--- src/rtl/fetch_pkg.sv ---
// Shared types for the instruction prefetch queue: FSM states, widths and the
// buffered {pc, inst} entry.
package fetch_pkg;

    localparam int INST_W = 32;
    localparam int PC_W   = 32;

    typedef enum logic [1:0] {
        BOOT = 2'd0,
        RUN  = 2'd1,
        FULL = 2'd2
    } fq_state_t;

    typedef struct packed {
        logic [PC_W-1:0]   pc;
        logic [INST_W-1:0] inst;
    } fq_entry_t;

endpackage

--- src/rtl/fq_fifo_mem.sv ---
// Entry storage for the fetch queue: DEPTH x {pc, inst} registers with wrapping
// read/write pointers and an occupancy counter. Flush empties it in one edge.
module fq_fifo_mem
    import fetch_pkg::*;
#(
    parameter int DEPTH = 4
) (
    input  logic                   clk,
    input  logic                   rst_n,
    input  logic                   i_flush,
    input  logic                   i_push,
    input  logic                   i_pop,
    input  fq_entry_t              i_wdata,
    output fq_entry_t              o_head,
    output logic [$clog2(DEPTH):0] o_count
);
    localparam int AW = $clog2(DEPTH);

    fq_entry_t      r_mem [DEPTH];
    logic [AW-1:0]  r_wr_ptr;
    logic [AW-1:0]  r_rd_ptr;
    logic [AW:0]    r_count;

    always_ff @(posedge clk or negedge rst_n) begin
        if (!rst_n) begin
            r_wr_ptr <= '0;
            r_rd_ptr <= '0;
            r_count  <= '0;
        end else if (i_flush) begin
            r_wr_ptr <= '0;
            r_rd_ptr <= '0;
            r_count  <= '0;
        end else begin
            if (i_push) r_wr_ptr <= r_wr_ptr + AW'(1);
            if (i_pop)  r_rd_ptr <= r_rd_ptr + AW'(1);
            case ({i_push, i_pop})
                2'b10:   r_count <= r_count + (AW+1)'(1);
                2'b01:   r_count <= r_count - (AW+1)'(1);
                default: r_count <= r_count;
            endcase
        end
    end

    // Storage needs no reset: the head is only observed while the count is non-zero.
    always_ff @(posedge clk) begin
        if (i_push) r_mem[r_wr_ptr] <= i_wdata;
    end

    assign o_head  = r_mem[r_rd_ptr];
    assign o_count = r_count;

endmodule

--- src/rtl/fetch_queue.sv ---
// Instruction prefetch stage: owns the fetch PC, issues words to a 1-cycle imem and
// buffers responses for IF/ID. Macro FETCH_QUEUE_BYPASS_EN adds a same-cycle bypass.
module fetch_queue
    import fetch_pkg::*;
#(
    parameter int              DEPTH    = 4,
    parameter logic [PC_W-1:0] RESET_PC = 32'h0,
    parameter int              PC_STEP  = 1
) (
    input  logic                   clock,
    input  logic                   reset_n,
    input  logic                   redirect,
    input  logic [PC_W-1:0]        redirect_pc,
    output logic [PC_W-1:0]        imem_addr,
    output logic                   imem_req,
    input  logic [INST_W-1:0]      imem_data,
    output logic                   inst_valid,
    input  logic                   inst_ready,
    output logic [INST_W-1:0]      inst_out,
    output logic [PC_W-1:0]        inst_pc,
    output logic [$clog2(DEPTH):0] occupancy,
    output fq_state_t              dbg_state
);
    localparam int CW = $clog2(DEPTH) + 1;

    fq_state_t       r_state;
    fq_state_t       w_state_nxt;
    logic [PC_W-1:0] r_fetch_pc;
    logic [PC_W-1:0] r_pend_pc;
    logic            r_inflight;
    logic            r_kill;
    logic [CW-1:0]   w_count;
    logic [CW:0]     w_used;
    fq_entry_t       w_head;
    fq_entry_t       w_wdata;
    logic            w_resp;
    logic            w_pop;
    logic            w_fifo_pop;
    logic            w_push;
    logic            w_credit_ok;

    // Handshake: an instruction transfers on a cycle where inst_valid && inst_ready;
    // inst_out/inst_pc are held steady while inst_valid is high and inst_ready is low.
    assign w_resp      = r_inflight && !r_kill;
    assign w_pop       = inst_valid && inst_ready;
    assign w_used      = {1'b0, w_count} + {{CW{1'b0}}, r_inflight};
    assign w_credit_ok = w_used < ((CW+1)'(DEPTH) + {{CW{1'b0}}, w_pop});
    assign w_wdata     = '{pc: r_pend_pc, inst: imem_data};
    assign w_fifo_pop  = w_pop && (w_count != '0) && !redirect;

`ifdef FETCH_QUEUE_BYPASS_EN
    logic w_bypass;
    assign w_bypass   = w_resp && (w_count == '0);
    assign w_push     = w_resp && !redirect && !(w_bypass && inst_ready);
    assign inst_valid = w_bypass || (w_count != '0);
    assign inst_out   = w_bypass ? imem_data : ((w_count != '0) ? w_head.inst : '0);
    assign inst_pc    = w_bypass ? r_pend_pc : ((w_count != '0) ? w_head.pc : '0);
`else
    assign w_push     = w_resp && !redirect;
    assign inst_valid = (w_count != '0);
    assign inst_out   = inst_valid ? w_head.inst : '0;
    assign inst_pc    = inst_valid ? w_head.pc : '0;
`endif

    fq_fifo_mem #(.DEPTH(DEPTH)) u_fifo (
        .clk     (clock),
        .rst_n   (reset_n),
        .i_flush (redirect),
        .i_push  (w_push),
        .i_pop   (w_fifo_pop),
        .i_wdata (w_wdata),
        .o_head  (w_head),
        .o_count (w_count)
    );

    always_comb begin
        w_state_nxt = r_state;
        imem_req    = 1'b0;
        case (r_state)
            BOOT: w_state_nxt = RUN;
            RUN: begin
                imem_req = w_credit_ok;
                if (!w_credit_ok) w_state_nxt = FULL;
            end
            FULL: if (w_pop) w_state_nxt = RUN;
            default: w_state_nxt = BOOT;
        endcase
        if (redirect) w_state_nxt = RUN;
    end

    // A request issued in the redirect cycle still returns next cycle; r_kill drops it.
    always_ff @(posedge clock or negedge reset_n) begin
        if (!reset_n) begin
            r_state    <= BOOT;
            r_fetch_pc <= RESET_PC;
            r_pend_pc  <= '0;
            r_inflight <= 1'b0;
            r_kill     <= 1'b0;
        end else begin
            r_state    <= w_state_nxt;
            r_inflight <= imem_req;
            r_kill     <= redirect;
            if (imem_req) r_pend_pc <= r_fetch_pc;
            if (redirect)      r_fetch_pc <= redirect_pc;
            else if (imem_req) r_fetch_pc <= r_fetch_pc + PC_W'(PC_STEP);
        end
    end

    assign imem_addr = r_fetch_pc;
    assign occupancy = w_count;
    assign dbg_state = r_state;

endmodule

--- config.mk ---
export PLATFORM = asap7
export DESIGN_NAME = fetch_queue
export DESIGN_NICKNAME = d
export VERILOG_FILES = /design/src/rtl/fetch_pkg.sv /design/src/rtl/fq_fifo_mem.sv /design/src/rtl/fetch_queue.sv
export SDC_FILE = /design/constraint.sdc
export NUM_CORES = 1
export LEC_CHECK = 0
export ABC_CLOCK_PERIOD_IN_PS = 240
export BUFFER_PORTS_ARGS = -buffer_cell BUFx3_ASAP7_75t_R
export CAP_MARGIN = 20
export CORE_MARGIN = 1
export CORE_UTILIZATION = 30
export CORNER = BC
export CTS_BUF_LIST = BUFx8_ASAP7_75t_R
export DETAILED_ROUTE_END_ITERATION = 6
export PLACE_DENSITY = 0.51
export SLEW_MARGIN = 5
export SYNTH_ARGS = -nofsm -noshare
export SYNTH_HDL_FRONTEND = slang
export SYNTH_SLANG_ARGS = --single-unit
export TNS_END_PERCENT = 5
--- constraint.sdc ---
# times in ps, capacitances in fF
create_clock -name clock -period 240 [get_ports clock]
set_input_delay 0 -clock clock [delete_from_list [all_inputs] [get_ports clock]]
set_output_delay 0 -clock clock [all_outputs]
set_load 0.5 [all_outputs]
==> run metrics, run 1 <==
first-pass GRT wire length 8.81 mm; Final TNS setup -10.4 ps; DRC 0; worst setup margin -4.14 ps; root buffer cell BUFx8; critical path data arrival time 244 ps; top_reg_cell synth DFFHQNx1; M2 WL 2.45 mm; Internal Pwr Total 7.22 mW; clock sinks 331; Leak 191 nW; Fmax 4.10 GHz; worst-margin pin slew 120 ps; failing checks setup timing; Hold Path Class primary input to flip-flop; Fin Clk Skew 4.73 ps; Critical Path Start u_fifo.r_rd_ptr[1]; synthesized flop and latch total 331; Syn Area/Cell 0.132 µm²; max-cap violations 0; final hold violations 0; ant diodes 0; die width 29.6 µm; initial core utilization 30.4%; largest net degree at the start of global routing 66; later-pin clock latency in the skew report 64 ps; Die Ht 29.6 µm; Critical Path Fanout Max 48; CTS buffer count 42; number of global-route vias before repair 16388; area delta synth->final 29.2%; final period utilization 102%; Worst Setup Start Kind flip-flop; Setup CP Type flip-flop to output port; Seq pwr share 42.3%; Gate power share 41.1%; Pins Over Slew Limit 0; sequential area share after synthesis 45.1%; gp weighted congestion 0.531; DRT Pass-1 Iters 4; post-layout min period 244 ps; H-tree Lvls 2; async set-reset flop share out of synthesis 22.7%; DRT antenna net count 0; drt total wl 5.76 mm; worst vdd ir 9.54 mV; M3 WL post-DR 2.76 mm; relative slew slack 62.6%; Core Footprint 751 µm²; NumNets Final 2406; Post-Syn Area 229 µm²; gr usage total 7.88%; share of cells above drive strength 1 50.9%; crit end category output port; sw power 3.33 mW; clock group share of total power 16.6%; Synth cell types 33; leading cell type in the layout, fill and taps excluded BUFx2; routed vias/inst 6.63; reg2reg setup slack 5 ps; CTS Buffer Depth 3; M4 wire length 409 µm; Final Setup Violations 5; Remaining Overflow, GRT 0; most frequent cells in the layout BUFx2 (362), DFFHQNx1 (256), BUFx3 (211), INVx1 (193), NAND2x1 (189); Layout fillers 3745; Critical R2R Launch u_fifo.o_count[0]; outcome complete, but fails checks; CP required 240 ps; Synth Instances 1734; row count 101; DR iter-0 viols 336; clock-pin slew on the worst setup and hold paths 11 ps; Via Count 17379; Hold Crit Start redirect_pc[10]; CTS tree done; RSZ-0062 raised after global routing true; die area 876 µm²; port bufs 170; Net Sw Frac 31.6%; worst hold slack 5.75 ps; IO Count 171; Ys Warns 1; DR WL/cell 2.20 µm; HPWL Detailed 3.54 mm; Pwr Density 35700 nW/µm²
[worst paths after layout]
check | to | cells after the start
worst max-delay path | inst_out[26] | 6
worst min-delay path | imem_addr[10] | 7
worst max register to register | imem_addr[20] | 8
worst min register to register | u_fifo.r_mem[1][44] | 1
max in group asynchronous | r_pend_pc[4] | 7
min in group asynchronous | imem_addr[29] | 6
[timing repair]
item / CTS / global route
resized for setup: 59 / 19
setup buffers: 4 / 7
setup endpoints to repair: 64 / 66
hold buffers: 362 / 0
endpoints found under the hold margin: 245 / 0
pin swaps: 40 / 13
cloned: 9 / 3
[stage by stage]
| stage | util (%) | instances | power [mW] | area [µm²] | setup WS (ps) |
|---|---|---|---|---|---|
| 2_1_floorplan | - | 1808 | 7.47 | 232 | 16.9 |
| 3_3_place_gp | 33.5 | 2161 | 8.34 | 251 | 15.5 |
| 3_5_place_dp | 33.5 | 2162 | 8.37 | 252 | 14.8 |
| 4_1_cts | 39.1 | 2611 | 10.5 | 293 | -3.36 |
| 5_1_grt | 39.3 | 2621 | 11.0 | 295 | -9.70 |
| 6_report | 39.3 | 2621 | 10.6 | 295 | -4.14 |
[synthesized netlist by cell type, drive strengths merged (2+ instances only)]
| master | number | area share (%) |
|---|---|---|
| NOR3 | 2 | 0.14 |
| DFFASRHQN | 75 | 12 |
| AO22 | 7 | 0.40 |
| OR4 | 15 | 0.67 |
| DFFHQN | 256 | 33 |
| BUF | 130 | 4.3 |
| AND4 | 8 | 0.36 |
| AO31 | 6 | 0.61 |
| AND5 | 4 | 0.20 |
| OR2 | 8 | 0.34 |
| OAI21 | 8 | 0.41 |
| NAND2 | 231 | 8.8 |
| OA211 | 130 | 6.6 |
| INV | 178 | 3.4 |
| AOI21 | 69 | 3.5 |
| NOR2 | 79 | 3.0 |
| OR5 | 5 | 0.26 |
| AO21 | 153 | 5.9 |
| OA21 | 165 | 7.4 |
| AND3 | 16 | 0.61 |
| XNOR2 | 19 | 1.3 |
| OR3 | 13 | 0.50 |
| AND2 | 153 | 5.9 |
[routing by layer]
layer,track usage (%),part of all wire (%),vias up
M7,0,0,-
M6,0,0,0
M5,1.50,2.4,0
M4,1.99,7.1,136
M3,16.1,48,695
M2,18.7,43,9704
M1,-,-,6844
[logic make-up after synthesis]
group	after synthesis	synth area share (%)
flip-flops	331	45.1
buffers and inverters	308	7.74
AND/OR/NAND/NOR	535	20.9
other	1	0.0191
AO/OA/AOI/OAI	540	24.9
XOR/XNOR	19	1.33
[sequential cells by signal (all words and copies together) (netlist names)]
| name | flops |
|---|---|
| u_fifo.o_count | 3 |
| r_kill | 1 |
| r_inflight | 1 |
| u_fifo.r_rd_ptr | 2 |
| u_fifo.r_mem | 256 |
| r_pend_pc | 32 |
| imem_addr | 32 |
| dbg_state | 2 |
| u_fifo.r_wr_ptr | 2 |
[power groups by stage]
| stage | registers, mW | logic [mW] | clock network [mW] |
|---|---|---|---|
| 2_1_floorplan | 4.39 | 3.08 | 0 |
| 3_3_place_gp | 4.48 | 3.86 | 0 |
| 3_5_place_dp | 4.48 | 3.89 | 0 |
| 4_1_cts | 4.47 | 4.28 | 1.78 |
| 5_1_grt | 4.52 | 4.57 | 1.86 |
| 6_report | 4.47 | 4.34 | 1.75 |
[worst max-delay path, cell delays in order (launching register included)]
cell,delay [ps]
DFFASRHQNx1,51
BUFx6f,23
BUFx12f,20
NAND2x1,18
OA211x2,22
OA21x2,16
BUFx3,12
[cell type report]
type | count | area, µm² | share of cell area (%)
Multi-Input combinational cell | 1094 | 111 | 37.4
Timing Repair inverter | 1 | 0.0729 | 0.0247
Clock inverter | 24 | 1.21 | 0.410
Tap cell | 253 | 7.38 | 2.50
Tie cell | 75 | 3.28 | 1.11
Clock buffer | 50 | 8.75 | 2.96
Timing Repair Buffer | 615 | 53.1 | 18.0
Sequential cell | 331 | 103 | 34.9
Inverter | 178 | 7.89 | 2.67
Note: power is estimated with default switching activity, not from simulation.
==> inputs of run 2 (changes only) <==
--- a/config.mk
+++ b/config.mk
@@ -8,12 +8,14 @@
 export ABC_CLOCK_PERIOD_IN_PS = 240
 export BUFFER_PORTS_ARGS = -buffer_cell BUFx3_ASAP7_75t_R
 export CAP_MARGIN = 20
+export CELL_PAD_IN_SITES_DETAIL_PLACEMENT = 1
+export CELL_PAD_IN_SITES_GLOBAL_PLACEMENT = 2
 export CORE_MARGIN = 1
 export CORE_UTILIZATION = 30
 export CORNER = BC
 export CTS_BUF_LIST = BUFx8_ASAP7_75t_R
 export DETAILED_ROUTE_END_ITERATION = 6
-export PLACE_DENSITY = 0.51
+export PLACE_DENSITY = 0.68
 export SLEW_MARGIN = 5
 export SYNTH_ARGS = -nofsm -noshare
 export SYNTH_HDL_FRONTEND = slang
==> run 2 against run 1 <==
  * The run still ends with setup timing unresolved
  * Die area is the same
  * Register-to-register slack got worse by 9.6 ps
  * Fmax down 1.8%
  * Critical path type unchanged
  * Largest cell class unchanged
  * Largest power group unchanged
  * Highest routed layer unchanged
==> run metrics, run 2 (synthesis results as in run 1) <==
M3 usage 17.0% (+0.90 points); reg2reg end imem_addr[12]; reg2reg setup slack -4 ps (-10 ps); Core Footprint 751 µm² (unchanged); Hold Crit Start redirect_pc[15]; ant diodes 0 (unchanged); CTS Buffer Depth 3 (unchanged); Pwr Density 35500 nW/µm² (-0.68%); Critical R2R Launch u_fifo.o_count[0]; first-pass GRT wire length 9.25 mm (+5.0%); CTS buffer count 43 (+2.4%); DR WL/cell 2.34 µm (+6.4%); root buffer cell BUFx8; Worst R2R Path Depth 9 (+1); Layout fillers 4595 (+23%); Place WS 13.7 ps (-1.04 ps); Die Ht 29.6 µm (unchanged); DR iter-0 viols 359 (+6.8%); Via Count 17526 (+0.85%); final hold violations 0 (unchanged); Remaining Overflow, GRT 0 (unchanged); NumNets Final 2414 (+0.33%); GRT M4 Usage 2.19% (+0.20 points); area delta synth->final 29.0%; CTS tree done; crit end category output port; worst setup margin -8.72 ps (-4.57 ps); GR peak layer M2; final period utilization 104% (+1.9 points); CP required 240 ps (about the same); worst vdd ir 8.63 mV (-9.5%); clock sinks 331 (unchanged); leading cell type in the layout, fill and taps excluded BUFx2; DRT Pass-1 Iters 4 (unchanged); drt total wl 6.15 mm (+6.7%); die width 29.6 µm (unchanged); Worst Setup Start Kind flip-flop; routed vias/inst 6.67 (+0.54%); RSZ-0062 raised after global routing true; DRC 0 (unchanged); outcome complete, but fails checks; WHS Path Cells 7 (unchanged); Final Setup Violations 52 (+47); row count 101 (unchanged); max-cap violations 0 (unchanged); DRT antenna net count 0 (unchanged); relative slew slack 67.7% (+5.1 points); Setup CP Type flip-flop to output port; initial core utilization 30.4% (unchanged); die area 876 µm² (unchanged); gr usage total 8.30% (+0.42 points); Hold Path Class primary input to flip-flop; Fin Clk Skew 6.89 ps (+2.16 ps); worst hold slack 5.34 ps (-0.409 ps); Reg with most FFs u_fifo.r_mem; post-layout min period 249 ps (+4.57 ps); M2 Use GR 19.7% (+0.93 points); Largest register FFs 256 (unchanged); worst-margin pin slew 103 ps (-16.3 ps); critical path data arrival time 249 ps (+5 ps); later-pin clock latency in the skew report 66 ps (+2 ps); IO Count 171 (unchanged); HPWL Detailed 3.75 mm (+6.0%); Critical Path Fanout Max 11 (-77%); most frequent cells in the layout BUFx2 (370), DFFHQNx1 (256), BUFx3 (213), NAND2x1 (199), INVx1 (198); gp weighted congestion 0.532 (about the same); number of global-route vias before repair 17082 (+4.2%); Hold Path End imem_addr[15]; H-tree Lvls 2 (unchanged); Leak 190 nW (-0.54%); port bufs 170 (unchanged); clock-pin slew on the worst setup and hold paths 11 ps (about the same); Fmax 4.02 GHz (-1.8%); largest net degree at the start of global routing 66 (unchanged); Pins Over Slew Limit 0 (unchanged); share of cells above drive strength 1 50.4% (-0.55 points); failing checks setup timing
[run 2: cell types whose count changed in the layout (fill, tap and decap cells not counted), moves of 2 or more]
cell,previous run,this run
BUFx10,6,0
BUFx12f,4,8
BUFx2,362,370
BUFx3,211,213
BUFx4,0,3
BUFx4f,1,3
BUFx8,53,50
INVx1,193,198
INVx3,3,1
NAND2x1,189,199
NAND2x2,42,32
[run 2: critical path, stage by stage, from the launching register on]
cell and delay [ps]:
DFFASRHQNx1 42, BUFx6f 17, BUFx6f 13, BUFx12f 15, BUFx12f 20, NAND2x1 7, OA211x2 28, OA21x2 18
BUFx3 13
[run 2: layout make-up]
type	instances	area (µm²)	area share, %
clock buffer	50	8.75	2.97
sequential	331	103	35.0
tap	253	7.38	2.50
multi-input combinational	1094	110	37.3
clock inverter	25	1.15	0.391
inverter	178	7.84	2.66
timing repair buffer	623	53.4	18.1
tie	75	3.28	1.11
[run 2: repair_timing]
action                                 4_1_cts  5_1_grt
gates resized for setup                     19       49
setup buffers                                7        3
cloned                                       4        6
hold buffers                               370        0
setup endpoints to repair                   64       79
pin swaps                                    2       52
endpoints found under the hold margin      309        0
[run 2: per-layer routing]
layer	wire, µm	vias to the layer above
M7	0	-
M6	0	0
M5	139	0
M4	405	131
M3	2950	643
M2	2650	9892
M1	-	6860
[run 2: worst max path at each step]
stage,from,endpoint,cells after the start
after floorplan,u_fifo.o_count[0],imem_addr[30],9
after global placement,u_fifo.o_count[0],imem_addr[30],7
after detailed placement,u_fifo.o_count[0],imem_addr[30],7
after CTS,u_fifo.r_rd_ptr[1],inst_out[8],6
after global routing,u_fifo.r_rd_ptr[1],inst_out[31],8
final,u_fifo.r_rd_ptr[1],inst_out[31],8
[run 2: stage by stage]
stage	TNS [ps]	area (µm²)	instances	utilization, %	total power [mW]
2_1_floorplan	0	232	1808	-	7.47
3_3_place_gp	0	252	2163	33.5	8.35
3_5_place_dp	0	252	2164	33.5	8.39
4_1_cts	-26.1	291	2620	38.7	10.4
5_1_grt	-919	295	2629	39.2	10.9
6_report	-211	295	2629	39.2	10.5
[run 2: where the power goes]
part	switching, mW	leakage, nW	internal, mW
clock	0.779	8.08	0.960
sequential	0.772	48.3	3.69
combinational	1.77	134	2.50
total	3.32	190	7.15
==> inputs of run 3 (changes only) <==
--- a/config.mk
+++ b/config.mk
@@ -5,17 +5,17 @@
 export SDC_FILE = /design/constraint.sdc
 export NUM_CORES = 1
 export LEC_CHECK = 0
-export ABC_CLOCK_PERIOD_IN_PS = 240
+export ABC_CLOCK_PERIOD_IN_PS = 220
 export BUFFER_PORTS_ARGS = -buffer_cell BUFx3_ASAP7_75t_R
 export CAP_MARGIN = 20
 export CELL_PAD_IN_SITES_DETAIL_PLACEMENT = 1
 export CELL_PAD_IN_SITES_GLOBAL_PLACEMENT = 2
 export CORE_MARGIN = 1
-export CORE_UTILIZATION = 30
+export CORE_UTILIZATION = 37
 export CORNER = BC
 export CTS_BUF_LIST = BUFx8_ASAP7_75t_R
 export DETAILED_ROUTE_END_ITERATION = 6
-export PLACE_DENSITY = 0.68
+export PLACE_DENSITY = 0.83
 export SLEW_MARGIN = 5
 export SYNTH_ARGS = -nofsm -noshare
 export SYNTH_HDL_FRONTEND = slang
==> constraint.sdc (replaced) <==
# times in ps, capacitances in fF
create_clock -name clock -period 220 [get_ports clock]
set_input_delay 0 -clock clock [delete_from_list [all_inputs] [get_ports clock]]
set_output_delay 0 -clock clock [all_outputs]
set_load 0.5 [all_outputs]
==> run 3 against run 2 <==
  * The run still ends with setup timing unresolved
  * Cell area down 1.4%
  * Cell count is 3.5% lower
  * Routed wire length down 4.2%
  * Flip-flop and latch count unchanged
  * Setup slack lost 7.6 ps
==> run metrics, run 3 (synthesis results as in run 1) <==
outcome complete, but fails checks; failing checks setup timing; CTS tree done; Pins Over Slew Limit 0 (unchanged); M2 WL 2.35 mm (-11%); Reg area 103 µm² (unchanged); Via Count 17499 (-0.15%); Net Sw Frac 31.4% (-0.28 points); final hold violations 0 (unchanged); clock group share of total power 17.5% (+0.9 points); Critical Path Start u_fifo.r_rd_ptr[1]; CTS Buffer Depth 3 (unchanged); most frequent cells in the layout BUFx2 (338), DFFHQNx1 (256), NAND2x1 (228), BUFx3 (217), INVx1 (189); WHS Path Cells 4 (-3); gr usage total 9.77% (+1.5 points); HPWL Detailed 3.58 mm (-4.6%); final period utilization 107%; CP required 220 ps (-20 ps); gp weighted congestion 0.550 (+3.4%); area delta synth->final 27.1%; row count 91 (-9.9%); worst-margin pin slew 94.3 ps (-9.16 ps); die width 26.9 µm (-9.3%); Setup CP Type flip-flop to output port; Critical R2R Launch u_fifo.o_count[0]; Internal Pwr Total 7.79 mW (+9.0%); crit end category output port; Largest register FFs 256 (unchanged); NumNets Final 2393 (-0.87%); drt total wl 5.89 mm (-4.2%); DRT antenna net count 0 (unchanged); M3 WL post-DR 2.94 mm (-0.58%); Seq pwr share 42.4% (-0.2 points); DRC 0 (unchanged); max-cap violations 0 (unchanged); initial core utilization 37.5% (+7.1 points); root buffer cell BUFx8; Critical Path Fanout Max 8 (-3); later-pin clock latency in the skew report 65 ps (-2 ps); clock sinks 331 (unchanged); port bufs 170 (unchanged); Multi-input gate area 108 µm² (-1.4%); RSZ-0062 raised after global routing true; DR WL/cell 2.32 µm (-0.81%); Worst R2R Path Depth 8 (-1); Pwr Density 39100 nW/µm² (+10%); routed vias/inst 6.89 (+3.4%); IO Count 171 (unchanged); leading cell type in the layout, fill and taps excluded BUFx2; largest net degree at the start of global routing 66 (unchanged); Reg with most FFs u_fifo.r_mem; reg2reg setup slack -0.04 ps (+4 ps); post-layout min period 236 ps; Die Ht 26.9 µm (-9.3%); share of cells above drive strength 1 49.3% (-1.1 points); sw power 3.57 mW (+7.6%); Core Footprint 609 µm² (-19%); H-tree Lvls 2 (unchanged); Leak 189 nW (-0.64%); Hold Path Class primary input to flip-flop; die area 721 µm² (-18%); Hold Crit Start redirect; Final Setup Violations 66 (+27%); Fmax 4.23 GHz; Place WS 7.16 ps (-6.55 ps); clock-pin slew on the worst setup and hold paths 12 ps (about the same); CTS buffer count 41 (-4.7%); Fin Clk Skew 3.77 ps (-3.12 ps); Worst Setup Start Kind flip-flop; utilization after layout 47.7% (+8.5 points); Layout fillers 3988 (-13%); DRT Pass-1 Iters 4 (unchanged); Remaining Overflow, GRT 0 (unchanged); critical path data arrival time 236 ps (-12 ps); ant diodes 0 (unchanged); worst setup margin -16.3 ps (-7.56 ps); number of global-route vias before repair 17405 (+1.9%); Hold Path End r_kill; Gate power share 40.1% (-0.7 points); DR iter-0 viols 325 (-9.5%); relative slew slack 70.5% (+2.9 points); M4 wire length 452 µm (+12%); worst vdd ir 11.1 mV (+29%); first-pass GRT wire length 9.20 mm (-0.56%); reg2reg end imem_addr[2]
## run 3: cell count changes in the layout (fill, tap and decap cells not counted), sizes merged
| cell | previous run | this run |
|---|---|---|
| INV | 203 | 198 |
| BUF | 673 | 658 |
## run 3: per-stage QoR
| step | hold slack (ps) | std cells | power [mW] | setup TNS [ps] | instance area [µm²] |
|---|---|---|---|---|---|
| 2_1_floorplan | -16.9 | 1808 | 8.15 | -0.522 | 232 |
| 3_3_place_gp | 12.6 | 2110 | 9.09 | 0 | 251 |
| 3_5_place_dp | 7.95 | 2111 | 9.17 | 0 | 252 |
| 4_1_cts | 0.223 | 2534 | 11.4 | -923 | 289 |
| 5_1_grt | 1.61 | 2538 | 11.8 | -1401 | 290 |
| 6_report | 1.84 | 2538 | 11.4 | -767 | 290 |
## run 3: per-layer routing
layer	part of all wire, %	track usage, %
M5	2.5	1.96
M4	7.7	2.38
M6	0	0
M7	0	0
M2	40	22.0
M3	50	20.9
## run 3: worst max path at each step
stage / endpoint / cells after the start
6_report: inst_out[22] / 7
5_1_grt: inst_pc[13] / 7
4_1_cts: inst_out[22] / 7
3_5_place_dp: imem_addr[17] / 6
3_3_place_gp: imem_addr[24] / 6
2_1_floorplan: imem_addr[26] / 6
## run 3: critical path, cell delays in order, from the launching register on
cell and delay, ps:
DFFASRHQNx1 45, BUFx6f 18, BUFx12f 15, BUFx12f 19
NAND2x2 6, OA211x2 26, OA21x2 18, BUFx3 13
## run 3: cell type report
| cell class | instances | share of cell area [%] |
|---|---|---|
| multi-input combinational | 1094 | 37.3 |
| sequential | 331 | 35.5 |
| timing repair buffer | 604 | 18.0 |
| clock buffer | 54 | 3.25 |
| inverter | 178 | 2.71 |
| tap | 182 | 1.83 |
| tie | 75 | 1.13 |
| clock inverter | 20 | 0.361 |
## run 3: repair_timing
action	CTS	global route
hold endpoints to repair	310	0
resized for setup	36	16
setup endpoints to repair	65	79
gates cloned	8	1
pin swaps	11	11
hold buffers	337	0
setup buffers	4	3
## run 3: power groups by stage
stage / combinational, mW / clock (mW) / sequential (mW)
2_1_floorplan: 3.36 / 0 / 4.79
3_3_place_gp: 4.23 / 0 / 4.87
3_5_place_dp: 4.28 / 0 / 4.89
4_1_cts: 4.54 / 2.01 / 4.82
5_1_grt: 4.79 / 2.09 / 4.88
6_report: 4.55 / 1.99 / 4.82
